**src/rtl/mult_div_unit.sv**
```systemverilog
// Iterative 32-bit multiply/divide unit: radix-2 shift-add multiply and restoring divide,
// one iteration per cycle, results published on HI/LO with a one-cycle done pulse.
module mult_div_unit (
    input  logic        clock,
    input  logic        reset,
    input  logic        start,
    input  logic [1:0]  op,
    input  logic [31:0] ALUin1,
    input  logic [31:0] ALUin2,
    output logic        busy,
    output logic        done,
    output logic [31:0] hi,
    output logic [31:0] lo,
    output logic        div_by_zero
);

    typedef enum logic [1:0] {IDLE, CALC, DONE} state_t;

    state_t      state;
    logic [1:0]  opreg;
    logic [31:0] opnd;
    logic [63:0] acc;
    logic [4:0]  count;
    logic        negres;
    logic        negrem;

    logic        sgn1, sgn2;
    logic [31:0] mag1, mag2;
    logic [32:0] addsum, shifted, diff;
    logic [63:0] accnext, prod;
    logic [31:0] quo, rmd;

    // op[0]=0 selects the signed flavours, which work on magnitudes
    assign sgn1 = ~op[0] & ALUin1[31];
    assign sgn2 = ~op[0] & ALUin2[31];
    assign mag1 = sgn1 ? -ALUin1 : ALUin1;
    assign mag2 = sgn2 ? -ALUin2 : ALUin2;

    // acc holds {partial product, multiplier} or {remainder, dividend/quotient}
    always_comb begin
        addsum  = {1'b0, acc[63:32]} + {1'b0, (acc[0] ? opnd : 32'd0)};
        shifted = {acc[63:32], acc[31]};
        diff    = shifted - {1'b0, opnd};
        accnext = {addsum, acc[31:1]};
        if (opreg[1]) begin
            if (!diff[32])
                accnext = {diff[31:0], acc[30:0], 1'b1};
            else
                accnext = {shifted[31:0], acc[30:0], 1'b0};
        end
        prod = negres ? -accnext : accnext;
        quo  = negres ? -accnext[31:0] : accnext[31:0];
        rmd  = negrem ? -accnext[63:32] : accnext[63:32];
    end

    always_ff @(posedge clock) begin
        if (reset) begin
            state       <= IDLE;
            count       <= 5'd0;
            hi          <= 32'd0;
            lo          <= 32'd0;
            busy        <= 1'b0;
            done        <= 1'b0;
            div_by_zero <= 1'b0;
            opreg       <= 2'd0;
            opnd        <= 32'd0;
            acc         <= 64'd0;
            negres      <= 1'b0;
            negrem      <= 1'b0;
        end else begin
            case (state)
                IDLE: begin
                    if (start) begin
                        opreg       <= op;
                        count       <= 5'd0;
                        negres      <= sgn1 ^ sgn2;
                        negrem      <= sgn1;
                        div_by_zero <= 1'b0;
                        if (op[1] && ALUin2 == 32'd0) begin
                            state       <= DONE;
                            done        <= 1'b1;
                            hi          <= ALUin1;
                            lo          <= 32'hFFFF_FFFF;
                            div_by_zero <= 1'b1;
                        end else begin
                            state <= CALC;
                            busy  <= 1'b1;
                            opnd  <= op[1] ? mag2 : mag1;
                            acc   <= op[1] ? {32'd0, mag1} : {32'd0, mag2};
                        end
                    end
                end
                CALC: begin
                    acc   <= accnext;
                    count <= count + 5'd1;
                    if (count == 5'd31) begin
                        state <= DONE;
                        busy  <= 1'b0;
                        done  <= 1'b1;
                        if (opreg[1]) begin
                            hi <= rmd;
                            lo <= quo;
                        end else begin
                            {hi, lo} <= prod;
                        end
                    end
                end
                DONE: begin
                    state <= IDLE;
                    done  <= 1'b0;
                end
                default: begin
                    state <= IDLE;
                    busy  <= 1'b0;
                    done  <= 1'b0;
                end
            endcase
        end
    end

endmodule

```
**config.mk**
```make
export PLATFORM = asap7
export DESIGN_NAME = mult_div_unit
export DESIGN_NICKNAME = d
export VERILOG_FILES = /design/src/rtl/mult_div_unit.sv
export SDC_FILE = /design/constraint.sdc
export NUM_CORES = 1
export LEC_CHECK = 0
export ABC_AREA = 1
export BUFFER_PORTS_ARGS = -buffer_cell BUFx2_ASAP7_75t_R
export CORE_AREA = 1 1 24.1 24.3
export CORNER = TC
export DETAILED_ROUTE_END_ITERATION = 10
export DIE_AREA = 0 0 25.1 25.3
export PLACE_DENSITY = 0.8
export SYNTH_ARGS = -nofsm -noshare
export SYNTH_HDL_FRONTEND = slang
export SYNTH_SLANG_ARGS = --single-unit
```
**constraint.sdc**
```tcl
# times in ps, capacitances in fF
create_clock -name clock -period 965 [get_ports clock]
set_input_delay 144.75 -clock clock [delete_from_list [all_inputs] [get_ports clock]]
set_output_delay 144.75 -clock clock [all_outputs]
set_load 5 [all_outputs]
```
==> results of run 1 <==
-- routing by layer --
metal	up-vias	global-route usage	wire length, um
M1	9660	-	-
M2	13900	0.349	2770
M3	2207	0.333	4250
M4	278	0.0468	1190
M5	6	0.0627	474
M6	0	0	8
M7	-	0	0
-- cells in the final DEF (no fill, tap or decap), types with 37 or more instances in the layout --
| cell type | instances |
|---|---|
| OA211x2 | 37 |
| AOI21x1 | 275 |
| AND3x1 | 66 |
| NOR2x1 | 339 |
| OA21x2 | 142 |
| OAI21x1 | 215 |
| AO21x1 | 229 |
| NAND2x1 | 340 |
| AND2x2 | 181 |
| DFFHQNx1 | 170 |
| XOR2x2 | 119 |
| INVx1 | 413 |
| BUFx2 | 137 |
-- registers in the layout, summed over array words and instances, names as in the netlist, 2 cells and up --
register	flops
acc	64
hi	32
lo	32
opnd	32
count	5
state	2
-- final timing paths --
check / start / cells past startpoint / end / slack [ps]
max reg2reg: opnd[0]$_SDFFE_PP0P_ / 25 / hi[31]$_SDFFE_PP0P_ / 223
min: lo[29]$_SDFFE_PP0P_ / 1 / lo[29]$_SDFFE_PP0P_ / 59
max: opnd[0]$_SDFFE_PP0P_ / 25 / hi[31]$_SDFFE_PP0P_ / 223
min reg2reg: lo[29]$_SDFFE_PP0P_ / 1 / lo[29]$_SDFFE_PP0P_ / 59
-- kinds of logic (layout without fill, tap and decap cells) --
family,Yosys count,count (layout),synth area share
buf+inv,573,618,0.100
xor+xnor,156,156,0.0792
compound gates,962,962,0.333
simple gates,1098,1098,0.326
flops,173,173,0.159
fa+ha+maj,4,4,0.00212
-- stage by stage --
step,util,power (mW)
finish,0.616,1.26
global route,0.616,1.29
CTS,0.616,1.25
detailed placement,0.599,0.984
global placement,0.599,0.977
floorplan,-,0.911
-- worst reg2reg max path, stage delays in order, from the launching register on --
cell and delay [ps]:
DFFHQNx1 63, INVx1 22, NAND2x1 27, INVx1 19, FAx1 43, INVx1 22, AOI21x1 18, OAI21x1 13
OAI21x1 23, NAND2x1 15, AOI21x1 20, OAI21x1 17, NAND2x2 68, BUFx3 71, NOR2x1 34, OAI21x1 40
NOR2x1 41, NAND2x1 28, NOR2x2 21, NAND2x2 22, OAI21x1 15, NAND2x1 21, NAND2x1 17, OAI21x1 16
OAI21x1 15, AOI21x1 13
-- power groups by stage --
stage / Clock, mW / Sequential (mW) / Combinational [mW]
3_3_place_gp: 0 / 0.282 / 0.694
6_report: 0.272 / 0.277 / 0.715
4_1_cts: 0.272 / 0.277 / 0.705
2_1_floorplan: 0 / 0.271 / 0.640
5_1_grt: 0.279 / 0.278 / 0.735
3_5_place_dp: 0 / 0.283 / 0.701
-- final cells by class --
class,instances,area [um^2],area share
repair buffers,147,11.0,0.0334
clock inverters,8,1.75,0.00530
well taps,172,5.02,0.0152
multi-input cells,2220,235,0.711
flip-flops and latches,173,50.5,0.153
clock buffers,24,7.28,0.0221
inverters,439,19.7,0.0597
==> results.md, run 1 <==
- Routed vias: 26100
- Num ports: 136
- Drt first pass iters: 4
- Vias/cell: 8.20
- Post-route clock skew: 10.2 ps
- DRC violations left: 0
- Sequential cell fraction of total power: 0.219
- Critical path arrival: 804 ps
- Worst path max stage delay: 68 ps
- RSZ-0062 raised after global routing: false
- Setup_tns: 0 ps
- Layout Cells excl Fill: 3183
- Slowest cell on the critical path: BUFx3
- Crit Path Category: reg2reg
- Final Hold Fails: 0
- Critical Path Most Common Cell: OAI21x1
- Clk pwr share: 0.215
- Fin. max-slew vios: 0
- Clk Latency, worst-skew pair: 86 ps
- Die outline width: 25.1 um
- Mapped Avg Cell Area: 0.107 um^2
- Num rows: 86
- H-tree depth: 4
- Post-synth ARST share: 0
- Synth top area cells: DFFHQNx1 (16%), AOI21x1 (10%), NAND2x1 (9.4%), NOR2x1 (9.4%), OAI21x1 (7.9%)
- # clock sinks: 173
- Slew HR: 0.202
- Area after DPL: 321 um^2
- Slack of the critical path: 223 ps
- First-pass GRT wire length: 12900 um
- Max-cap violation count: 0
- Int Power: 0.681 mW
- Peak VDD IR: 0.00207 V
- Routed len/inst: 2.73 um
- Starting density of the core: 0.592
- Fmax: 1350 MHz
- PortBufs: 135
- Yosys warnings: 1
- Largest net degree at the start of global routing: 74
- Most frequent cells after synthesis: INVx1 (418), NAND2x1 (340), NOR2x1 (339), AOI21x1 (275), AO21x1 (231)
- Final period util: 0.769
- # diodes: 0
- Clock-pin transition on the worst setup and hold timing paths: 18 ps
- Pleak: 296 nW
- Final instance area: 330 um^2
- Layout Nets: 3069
- Fill cells: 2801
- Crit. End Element: register
- CTS tree: done
- Status: complete, no violations
- Min Tclk post-route: 742 ps
- Dpl hpwl: 7110 um
- CP Buf/Inv Count: 4
- Synth Net Count: 3037
- Final setup fails: 0
- Top-count cell post-synth: INVx1
- Sw Pwr: 0.583 mW
- Number of buffers created by CTS: 17
- Worst hold path type: reg2reg
- Post-cts sizing count: 0
- Vias in the first global route: 23100
- Worst slack, placed: 235 ps
- CP max FO: 24
- Fraction of layout cells with a size suffix above 1: 0.264
- Power Dens Cells: 3830 nW/um^2
- Worst-margin pin slew: 255 ps
- Placed Cells: 3151
- Overflow after GRT: 0
- Sequential element share of the synthesized area: 0.159
- CP Data Required Time: 1028 ps
- ANT nets after route: 0
- Seq cells post-synth: 173
- Post-CTS Hold Buffers: 0
- Final Hold Slack: 58.8 ps
- Post-CTS Setup Inserts: 0
- Post-Synthesis Cell Area: 317 um^2
- Top-area cell type share of the netlist area: 0.159
- Top cell type by total area after synthesis: DFFHQNx1
- Mapped Cells: 2966
- Routability Congestion: 0.661
- Clk root buf: BUFx8
- Yosys cell types: 49
- Max Root-Sink Buffers: 2
- GRT Resource Usage Total: 0.163
- Core ar.: 535 um^2
- Sw Share: 0.461
- Commonest register cell after synthesis: DFFHQNx1
- Die Ht: 25.3 um
- Logic gate share of total power: 0.566
- Critical Path Start Type: register
- CP top delay family: simple AND/OR/NAND/NOR gates
- Final WL: 8700 um
- DR iter-0 viols: 395
- Area Overhead vs Synth: 4.16%
- Die area: 635 um^2
Note: power is estimated with default switching activity, not from simulation.
==> run 2, diff against run 1 <==
Settings changed: ABC_AREA 1 to 0, CORE_AREA 1 1 24.1 24.3 to 1 1 23.8 24, DIE_AREA 0 0 25.1 25.3 to 0 0 24.8 25.
Clock period 965 ps to 620 ps, I/O delays scaled along.
==> results.md, run 2 <==
- Status: finished, violations left (was complete, no violations)
- Failing checks: negative setup slack
- Top-count cell post-synth: AO21x1 (was INVx1)
- Most frequent cells after synthesis: AO21x1 (241), BUFx2 (205), INVx1 (204), AND2x2 (200), XNOR2x2 (174) (was INVx1 (418), NAND2x1 (340), NOR2x1 (339), AOI21x1 (275), AO21x1 (231))
- Compound-Gate Fraction of Synth Area: 0.317 (was 0.333)
- Final setup fails: 24 (was 0)
- GRT Resource Usage Total: 0.163 (about the same)
- Capturing point of the worst reg2reg path: hi[30]$_SDFFE_PP0P_ (was hi[31]$_SDFFE_PP0P_)
- Yosys cell types: 41 (was 49)
- Num rows: 84 (was 86)
- Fmax: 1540 MHz (was 1350 MHz)
- Routed len/inst: 2.84 um (was 2.73 um)
- Core Util, Final: 0.661 (was 0.616)
- Post-synthesis xor/xnor area fraction: 0.132 (was 0.0792)
- Core ar.: 516 um^2 (was 535 um^2)
- Worst Hold Path EP: hi[22]$_SDFFE_PP0P_ (was lo[29]$_SDFFE_PP0P_)
- Largest net degree at the start of global routing: 118 (was 74)
- Drt first pass iters: 4 (unchanged)
- Adder-Cell Fraction of Synth Area: 0.0126 (was 0.00212)
- Post-CTS Hold Buffers: 0 (unchanged)
- Clk Latency, worst-skew pair: 86 ps (about the same)
- Crit Path Category: reg2reg (unchanged)
- CP max FO: 5 (was 24)
- Critical path arrival: 706 ps (was 804 ps)
- Most frequent cells in the layout: BUFx3 (329), AO21x1 (237), INVx1 (200), AND2x2 (193), XNOR2x2 (174) (was INVx1 (413), NAND2x1 (340), NOR2x1 (339), AOI21x1 (275), AO21x1 (229))
- Clk root buf: BUFx8 (unchanged)
- Commonest non-fill, non-tap cell in the layout: BUFx3 (was INVx1)
- Final WL: 8730 um (was 8700 um)
- Min Tclk post-route: 648 ps (was 742 ps)
- Yosys warnings: 1 (unchanged)
- Die outline width: 24.8 um (was 25.1 um)
- Post-route clock skew: 11.0 ps (was 10.2 ps)
- Hold Startpoint: ALUin1[22] (was lo[29]$_SDFFE_PP0P_)
- Starting density of the core: 0.566 (was 0.592)
- Top cell type by total area after synthesis: DFFHQNx1 (unchanged)
- CTS tree: done (unchanged)
- ANT nets after route: 0 (unchanged)
- # diodes: 0 (unchanged)
- Worst hold path type: in2reg (was reg2reg)
- Dpl hpwl: 6760 um (was 7110 um)
- Fraction of layout cells with a size suffix above 1: 0.488 (was 0.264)
- RSZ-0062 raised after global routing: true (was false)
- Final Hold Fails: 0 (unchanged)
- Final period util: 1.04 (was 0.769)
- Sequential element share of the synthesized area: 0.173 (was 0.159)
- Simple-Gate Fraction of Synth Area: 0.283 (was 0.326)
- DR iter-0 viols: 739 (was 395)
- Crit. End Element: register (unchanged)
- Worst-margin pin slew: 305 ps (was 255 ps)
- Vias/cell: 8.86 (was 8.20)
- Post-Synthesis Cell Area: 292 um^2 (was 317 um^2)
- First-pass GRT wire length: 12800 um (was 12900 um)
- DRC violations left: 0 (unchanged)
- Slew HR: 0.0467 (was 0.202)
- Synth Net Count: 2632 (was 3037)
- Top-area cell type share of the netlist area: 0.173 (was 0.159)
- H-tree depth: 4 (unchanged)
- Layout Nets: 2964 (was 3069)
- Number of buffers created by CTS: 17 (unchanged)
- FF-to-FF path depth: 19 (was 25)
- Vias in the first global route: 23500 (was 23100)
- # clock sinks: 173 (unchanged)
- Die Ht: 25 um (was 25.3 um)
- Worst Hold Depth: 3 (was 1)
- Max-cap violation count: 0 (unchanged)
- Fill cells: 2490 (was 2801)
- Routability Congestion: 0.655 (was 0.661)
- Mapped Avg Cell Area: 0.114 um^2 (was 0.107 um^2)
- Commonest register cell after synthesis: DFFHQNx1 (unchanged)
- Max Root-Sink Buffers: 2 (unchanged)
- Main combinational cell family by area after synthesis: compound AO/OA/AOI/OAI gates (unchanged)
- Num ports: 136 (unchanged)
- Synth top area cells: DFFHQNx1 (17%), XNOR2x2 (9.6%), AO21x1 (7.2%), AND2x2 (6.0%), OA21x2 (5.6%) (was DFFHQNx1 (16%), AOI21x1 (10%), NAND2x1 (9.4%), NOR2x1 (9.4%), OAI21x1 (7.9%))
- Power Dens Cells: 4750 nW/um^2 (was 3830 nW/um^2)
- Reg with most FFs: acc (unchanged)
- Pleak: 349 nW (was 296 nW)
- Peak VDD IR: 0.00315 V (was 0.00207 V)
- R2r setup slk: -28 ps (was 223 ps)
- Slack of the critical path: -27.6 ps (was 223 ps)
- Critical Path Start Type: register (unchanged)
- Die area: 620 um^2 (was 635 um^2)
- Mapped Cells: 2561 (was 2966)
- Seq cells post-synth: 173 (unchanged)
- PortBufs: 135 (unchanged)
- Overflow after GRT: 0 (unchanged)
- Fin. max-slew vios: 0 (unchanged)
- Routed vias: 27200 (was 26100)
- Area Overhead vs Synth: 16.8% (was 4.16%)
- Clock-pin transition on the worst setup and hold timing paths: 17 ps (was 18 ps)
- CP Data Required Time: 679 ps (was 1028 ps)
- Tot Pwr: 1.62 mW (was 1.26 mW)
- Setup_tns: -421 ps (was 0 ps)
- Post-synth ARST share: 0 (unchanged)
- Reg2reg start: acc[0]$_SDFFE_PP0P_ (was opnd[0]$_SDFFE_PP0P_)
- Max reg flops: 64 (unchanged)
-- run 2: where the power goes --
part	leakage, nW	switching (mW)	internal, mW
clock	12.3	0.166	0.246
combinational	298	0.402	0.412
sequential	38.8	0.0237	0.366
-- run 2: cell families (layout without fill, tap and decap cells) --
group | after synthesis | in the layout
AND/OR/NAND/NOR | 901 | 901
AO/OA/AOI/OAI | 809 | 809
buffers and inverters | 411 | 756
XOR/XNOR | 240 | 240
flip-flops | 173 | 173
adder cells (fa/ha/maj) | 27 | 27
-- run 2: cell type report --
type                       count  area, um^2  share of cell area
inverter                     204        8.98              0.0264
clock inverter                10        2.25             0.00659
sequential                   173        50.5               0.148
tap                          168        4.90              0.0144
multi-input combinational   1977         220               0.645
clock buffer                  22        6.77              0.0199
timing repair buffer         520        47.4               0.139
-- run 2: worst max-delay path, cell delays in order (launching register included) --
cell	delay (ps)
DFFHQNx2	70
BUFx6f	28
BUFx12f	21
BUFx6f	19
OR3x1	34
AND2x2	25
AO32x1	30
OA21x2	26
OA31x2	29
OA21x2	31
BUFx3	21
AO21x1	22
XNOR2x2	30
OA211x2	36
AND4x1	41
AND4x1	41
AND4x1	33
OA21x2	22
XNOR2x2	37
AOI211x1	15
-- run 2: worst max-delay path by stage --
| stage | cells after the start | end | slack [ps] | start |
|---|---|---|---|---|
| 2_1_floorplan | 16 | acc[0]$_SDFFE_PP0P_ | -57 | ALUin2[1] |
| 5_1_grt | 19 | hi[30]$_SDFFE_PP0P_ | -32 | acc[0]$_SDFFE_PP0P_ |
| 4_1_cts | 20 | hi[12]$_SDFFE_PP0P_ | -13 | opnd[0]$_SDFFE_PP0P_ |
| 3_3_place_gp | 16 | acc[30]$_SDFFE_PP0P_ | -45 | ALUin1[4] |
| 3_5_place_dp | 16 | acc[30]$_SDFFE_PP0P_ | -49 | ALUin1[4] |
| 6_report | 19 | hi[30]$_SDFFE_PP0P_ | -28 | acc[0]$_SDFFE_PP0P_ |
-- run 2: what timing repair did --
item | 4_1_cts | 5_1_grt
gates cloned | 1 | 3
resized for setup | 37 | 29
setup buffers | 20 | 23
endpoints found under the setup margin | 22 | 34
pin swaps | 48 | 67
-- run 2: metal layers --
layer | vias up | global-route usage | routed length, um
M7 | - | 0 | 0
M1 | 9763 | - | -
M5 | 9 | 0.0295 | 269
M4 | 318 | 0.0672 | 1530
M3 | 2822 | 0.336 | 4210
M6 | 2 | 0 | 7
M2 | 14300 | 0.359 | 2710
-- run 2: through the flow --
step	area, um^2	setup WS (ps)	hold WS, ps	instances
after floorplan	294	-56.7	56.4	2561
after global placement	324	-44.8	58.8	2997
after detailed placement	324	-49.2	58.6	2997
after CTS	337	-12.8	48.4	3049
after global routing	341	-32.5	51.3	3074
final	341	-27.6	54.4	3074
==> run 3, diff against run 2 <==
Settings changed: CTS_BUF_LIST set to BUFx16f_ASAP7_75t_R.
==> results.md, run 3 (synthesis gave the netlist of run 2 again) <==
- PortBufs: 135 (unchanged)
- Crit Path Category: reg2reg (unchanged)
- Multi-input gate area: 219 um^2 (was 220 um^2)
- DR iter-0 viols: 696 (was 739)
- Worst-margin pin slew: 287 ps (was 305 ps)
- Power Dens Cells: 4710 nW/um^2 (was 4750 nW/um^2)
- Final WL: 8630 um (was 8730 um)
- DRC violations left: 0 (unchanged)
- H-tree depth: 4 (unchanged)
- Drt first pass iters: 6 (was 4)
- Fmax: 1550 MHz (was 1540 MHz)
- Max Root-Sink Buffers: 2 (unchanged)
- Max reg flops: 64 (unchanged)
- Die outline width: 24.8 um (unchanged)
- ANT nets after route: 0 (unchanged)
- Vias in the first global route: 23500 (about the same)
- Final Hold Fails: 0 (unchanged)
- Post-route clock skew: 9.48 ps (was 11.0 ps)
- Post-CTS Hold Buffers: 0 (unchanged)
- Slowest cell on the critical path: DFFHQNx1 (was DFFHQNx2)
- CP max FO: 7 (was 5)
- Final setup fails: 24 (unchanged)
- Overflow after GRT: 0 (unchanged)
- Max-cap violation count: 0 (unchanged)
- Fill cells: 2497 (was 2490)
- Critical Path Start Type: register (unchanged)
- Clk root buf: BUFx16f (was BUFx8)
- Worst Hold Depth: 1 (was 3)
- Critical path arrival: 699 ps (was 706 ps)
- Failing checks: negative setup slack (unchanged)
- RSZ-0062 raised after global routing: true (unchanged)
- Num rows: 84 (unchanged)
- Clock-pin transition on the worst setup and hold timing paths: 14 ps (was 17 ps)
- Layout Nets: 2966 (was 2964)
- Die area: 620 um^2 (unchanged)
- Status: finished, violations left (unchanged)
- CP Data Required Time: 675 ps (was 679 ps)
- Crit. End Element: register (unchanged)
- FF-to-FF path depth: 19 (unchanged)
- Die Ht: 25 um (unchanged)
- Commonest non-fill, non-tap cell in the layout: BUFx3 (unchanged)
- Area Overhead vs Synth: 16.5% (was 16.8%)
- Reg with most FFs: acc (unchanged)
- Clk Latency, worst-skew pair: 66 ps (was 86 ps)
- Slack of the critical path: -24.0 ps (was -27.6 ps)
- First-pass GRT wire length: 12800 um (about the same)
- Most frequent cells in the layout: BUFx3 (335), AO21x1 (238), INVx1 (203), AND2x2 (192), XNOR2x2 (174) (was BUFx3 (329), AO21x1 (237), INVx1 (200), AND2x2 (193), XNOR2x2 (174))
- Largest net degree at the start of global routing: 118 (unchanged)
- Num ports: 136 (unchanged)
- Min Tclk post-route: 644 ps (was 648 ps)
- Number of buffers created by CTS: 17 (unchanged)
- Routed len/inst: 2.80 um (was 2.84 um)
- Pleak: 348 nW (was 349 nW)
- Core Util, Final: 0.659 (was 0.661)
- Dpl hpwl: 6760 um (unchanged)
- Critical Path Most Common Cell: OA21x2
- Routed vias: 26900 (was 27200)
- Peak VDD IR: 0.00259 V (was 0.00315 V)
- CTS tree: done (unchanged)
- Worst path max stage delay: 57 ps (was 70 ps)
- Sequential Area: 50.5 um^2 (unchanged)
- Vias/cell: 8.75 (was 8.86)
- Final period util: 1.04 (about the same)
- Final Hold Slack: 59.6 ps (was 54.4 ps)
- CP cell instances: INVx2 > AND2x4 > FAx1 > MAJx2 > OA211x2 > OA21x2 > AOI211x1 > OA21x2 > XNOR2x2 > BUFx6f > AO32x1 > OR3x2 > AND2x4 > AND5x2 > BUFx3 > OA21x2 > NOR2x2 > XNOR2x2 > OA211x2 (was BUFx6f > BUFx12f > BUFx6f > OR3x1 > AND2x2 > AO32x1 > OA21x2 > OA31x2 > OA21x2 > BUFx3 > AO21x1 > XNOR2x2 > OA211x2 > AND4x1 > AND4x1 > AND4x1 > OA21x2 > XNOR2x2 > AOI211x1)
- Starting density of the core: 0.566 (unchanged)
- Slew HR: 0.102 (was 0.0467)
- # diodes: 0 (unchanged)
- Area after DPL: 324 um^2 (unchanged)
- Final instance area: 340 um^2 (was 341 um^2)
- # clock sinks: 173 (unchanged)
- Fin. max-slew vios: 0 (unchanged)
- Routability Congestion: 0.655 (unchanged)
- Fraction of layout cells with a size suffix above 1: 0.486 (was 0.488)
- GRT Resource Usage Total: 0.163 (about the same)
- Core ar.: 516 um^2 (unchanged)
- Worst hold path type: reg2reg (was in2reg)
[run 3: cell count changes in the layout (fill, tap and decap cells not counted), sizes merged]
cell | previous run | this run
INV | 209 | 211
[run 3: critical path: cells and delay by family, from the launching register on]
family          cells  cell delay [ps]
compound gates      7              222
xor+xnor            2               89
fa+ha+maj           2               60
buf+inv             3               63
flops               1               57
simple gates        5              140
[run 3: routing by layer]
layer	routed length (um)	track usage
M7	0	0
M6	7	0
M5	246	0.0295
M4	1530	0.0715
M3	4160	0.332
M2	2680	0.358
[run 3: power breakdown]
part           switching, mW  total (mW)  internal (mW)
Sequential            0.0240       0.391          0.367
Clock                  0.166       0.400          0.233
Combinational          0.400       0.811          0.410
[run 3: per-stage QoR]
stage               TNS (ps)  instances  setup WS, ps  power [mW]
floorplan              -5941       2561         -56.7       0.987
global placement       -3792       2997         -44.8        1.15
detailed placement     -3958       2997         -49.2        1.15
CTS                     -177       3052         -17.4        1.57
global route            -529       3076         -31.7        1.63
finish                  -372       3076         -24.0        1.60
[run 3: what timing repair did]
| item | in CTS | in global routing |
|---|---|---|
| gates cloned | 1 | 3 |
| setup buffers | 22 | 21 |
| endpoints found under the setup margin | 23 | 36 |
| pin swaps | 64 | 32 |
| resized for setup | 32 | 21 |
| endpoints found under the hold margin | 0 | 0 |
[run 3: layout make-up]
cell class                 count  area share
clock buffer                  20      0.0189
clock inverter                12     0.00687
inverter                     204      0.0264
multi-input combinational   1977       0.646
sequential                   173       0.149
tap                          168      0.0144
timing repair buffer         522       0.139
[run 3: worst paths after layout]
check	from	end	slack, ps
setup / recovery	opnd[0]$_SDFFE_PP0P_	hi[23]$_SDFFE_PP0P_	-24
hold / removal	hi[11]$_SDFFE_PP0P_	hi[11]$_SDFFE_PP0P_	60
setup reg to reg	opnd[0]$_SDFFE_PP0P_	hi[23]$_SDFFE_PP0P_	-24
hold reg to reg	hi[11]$_SDFFE_PP0P_	hi[11]$_SDFFE_PP0P_	60
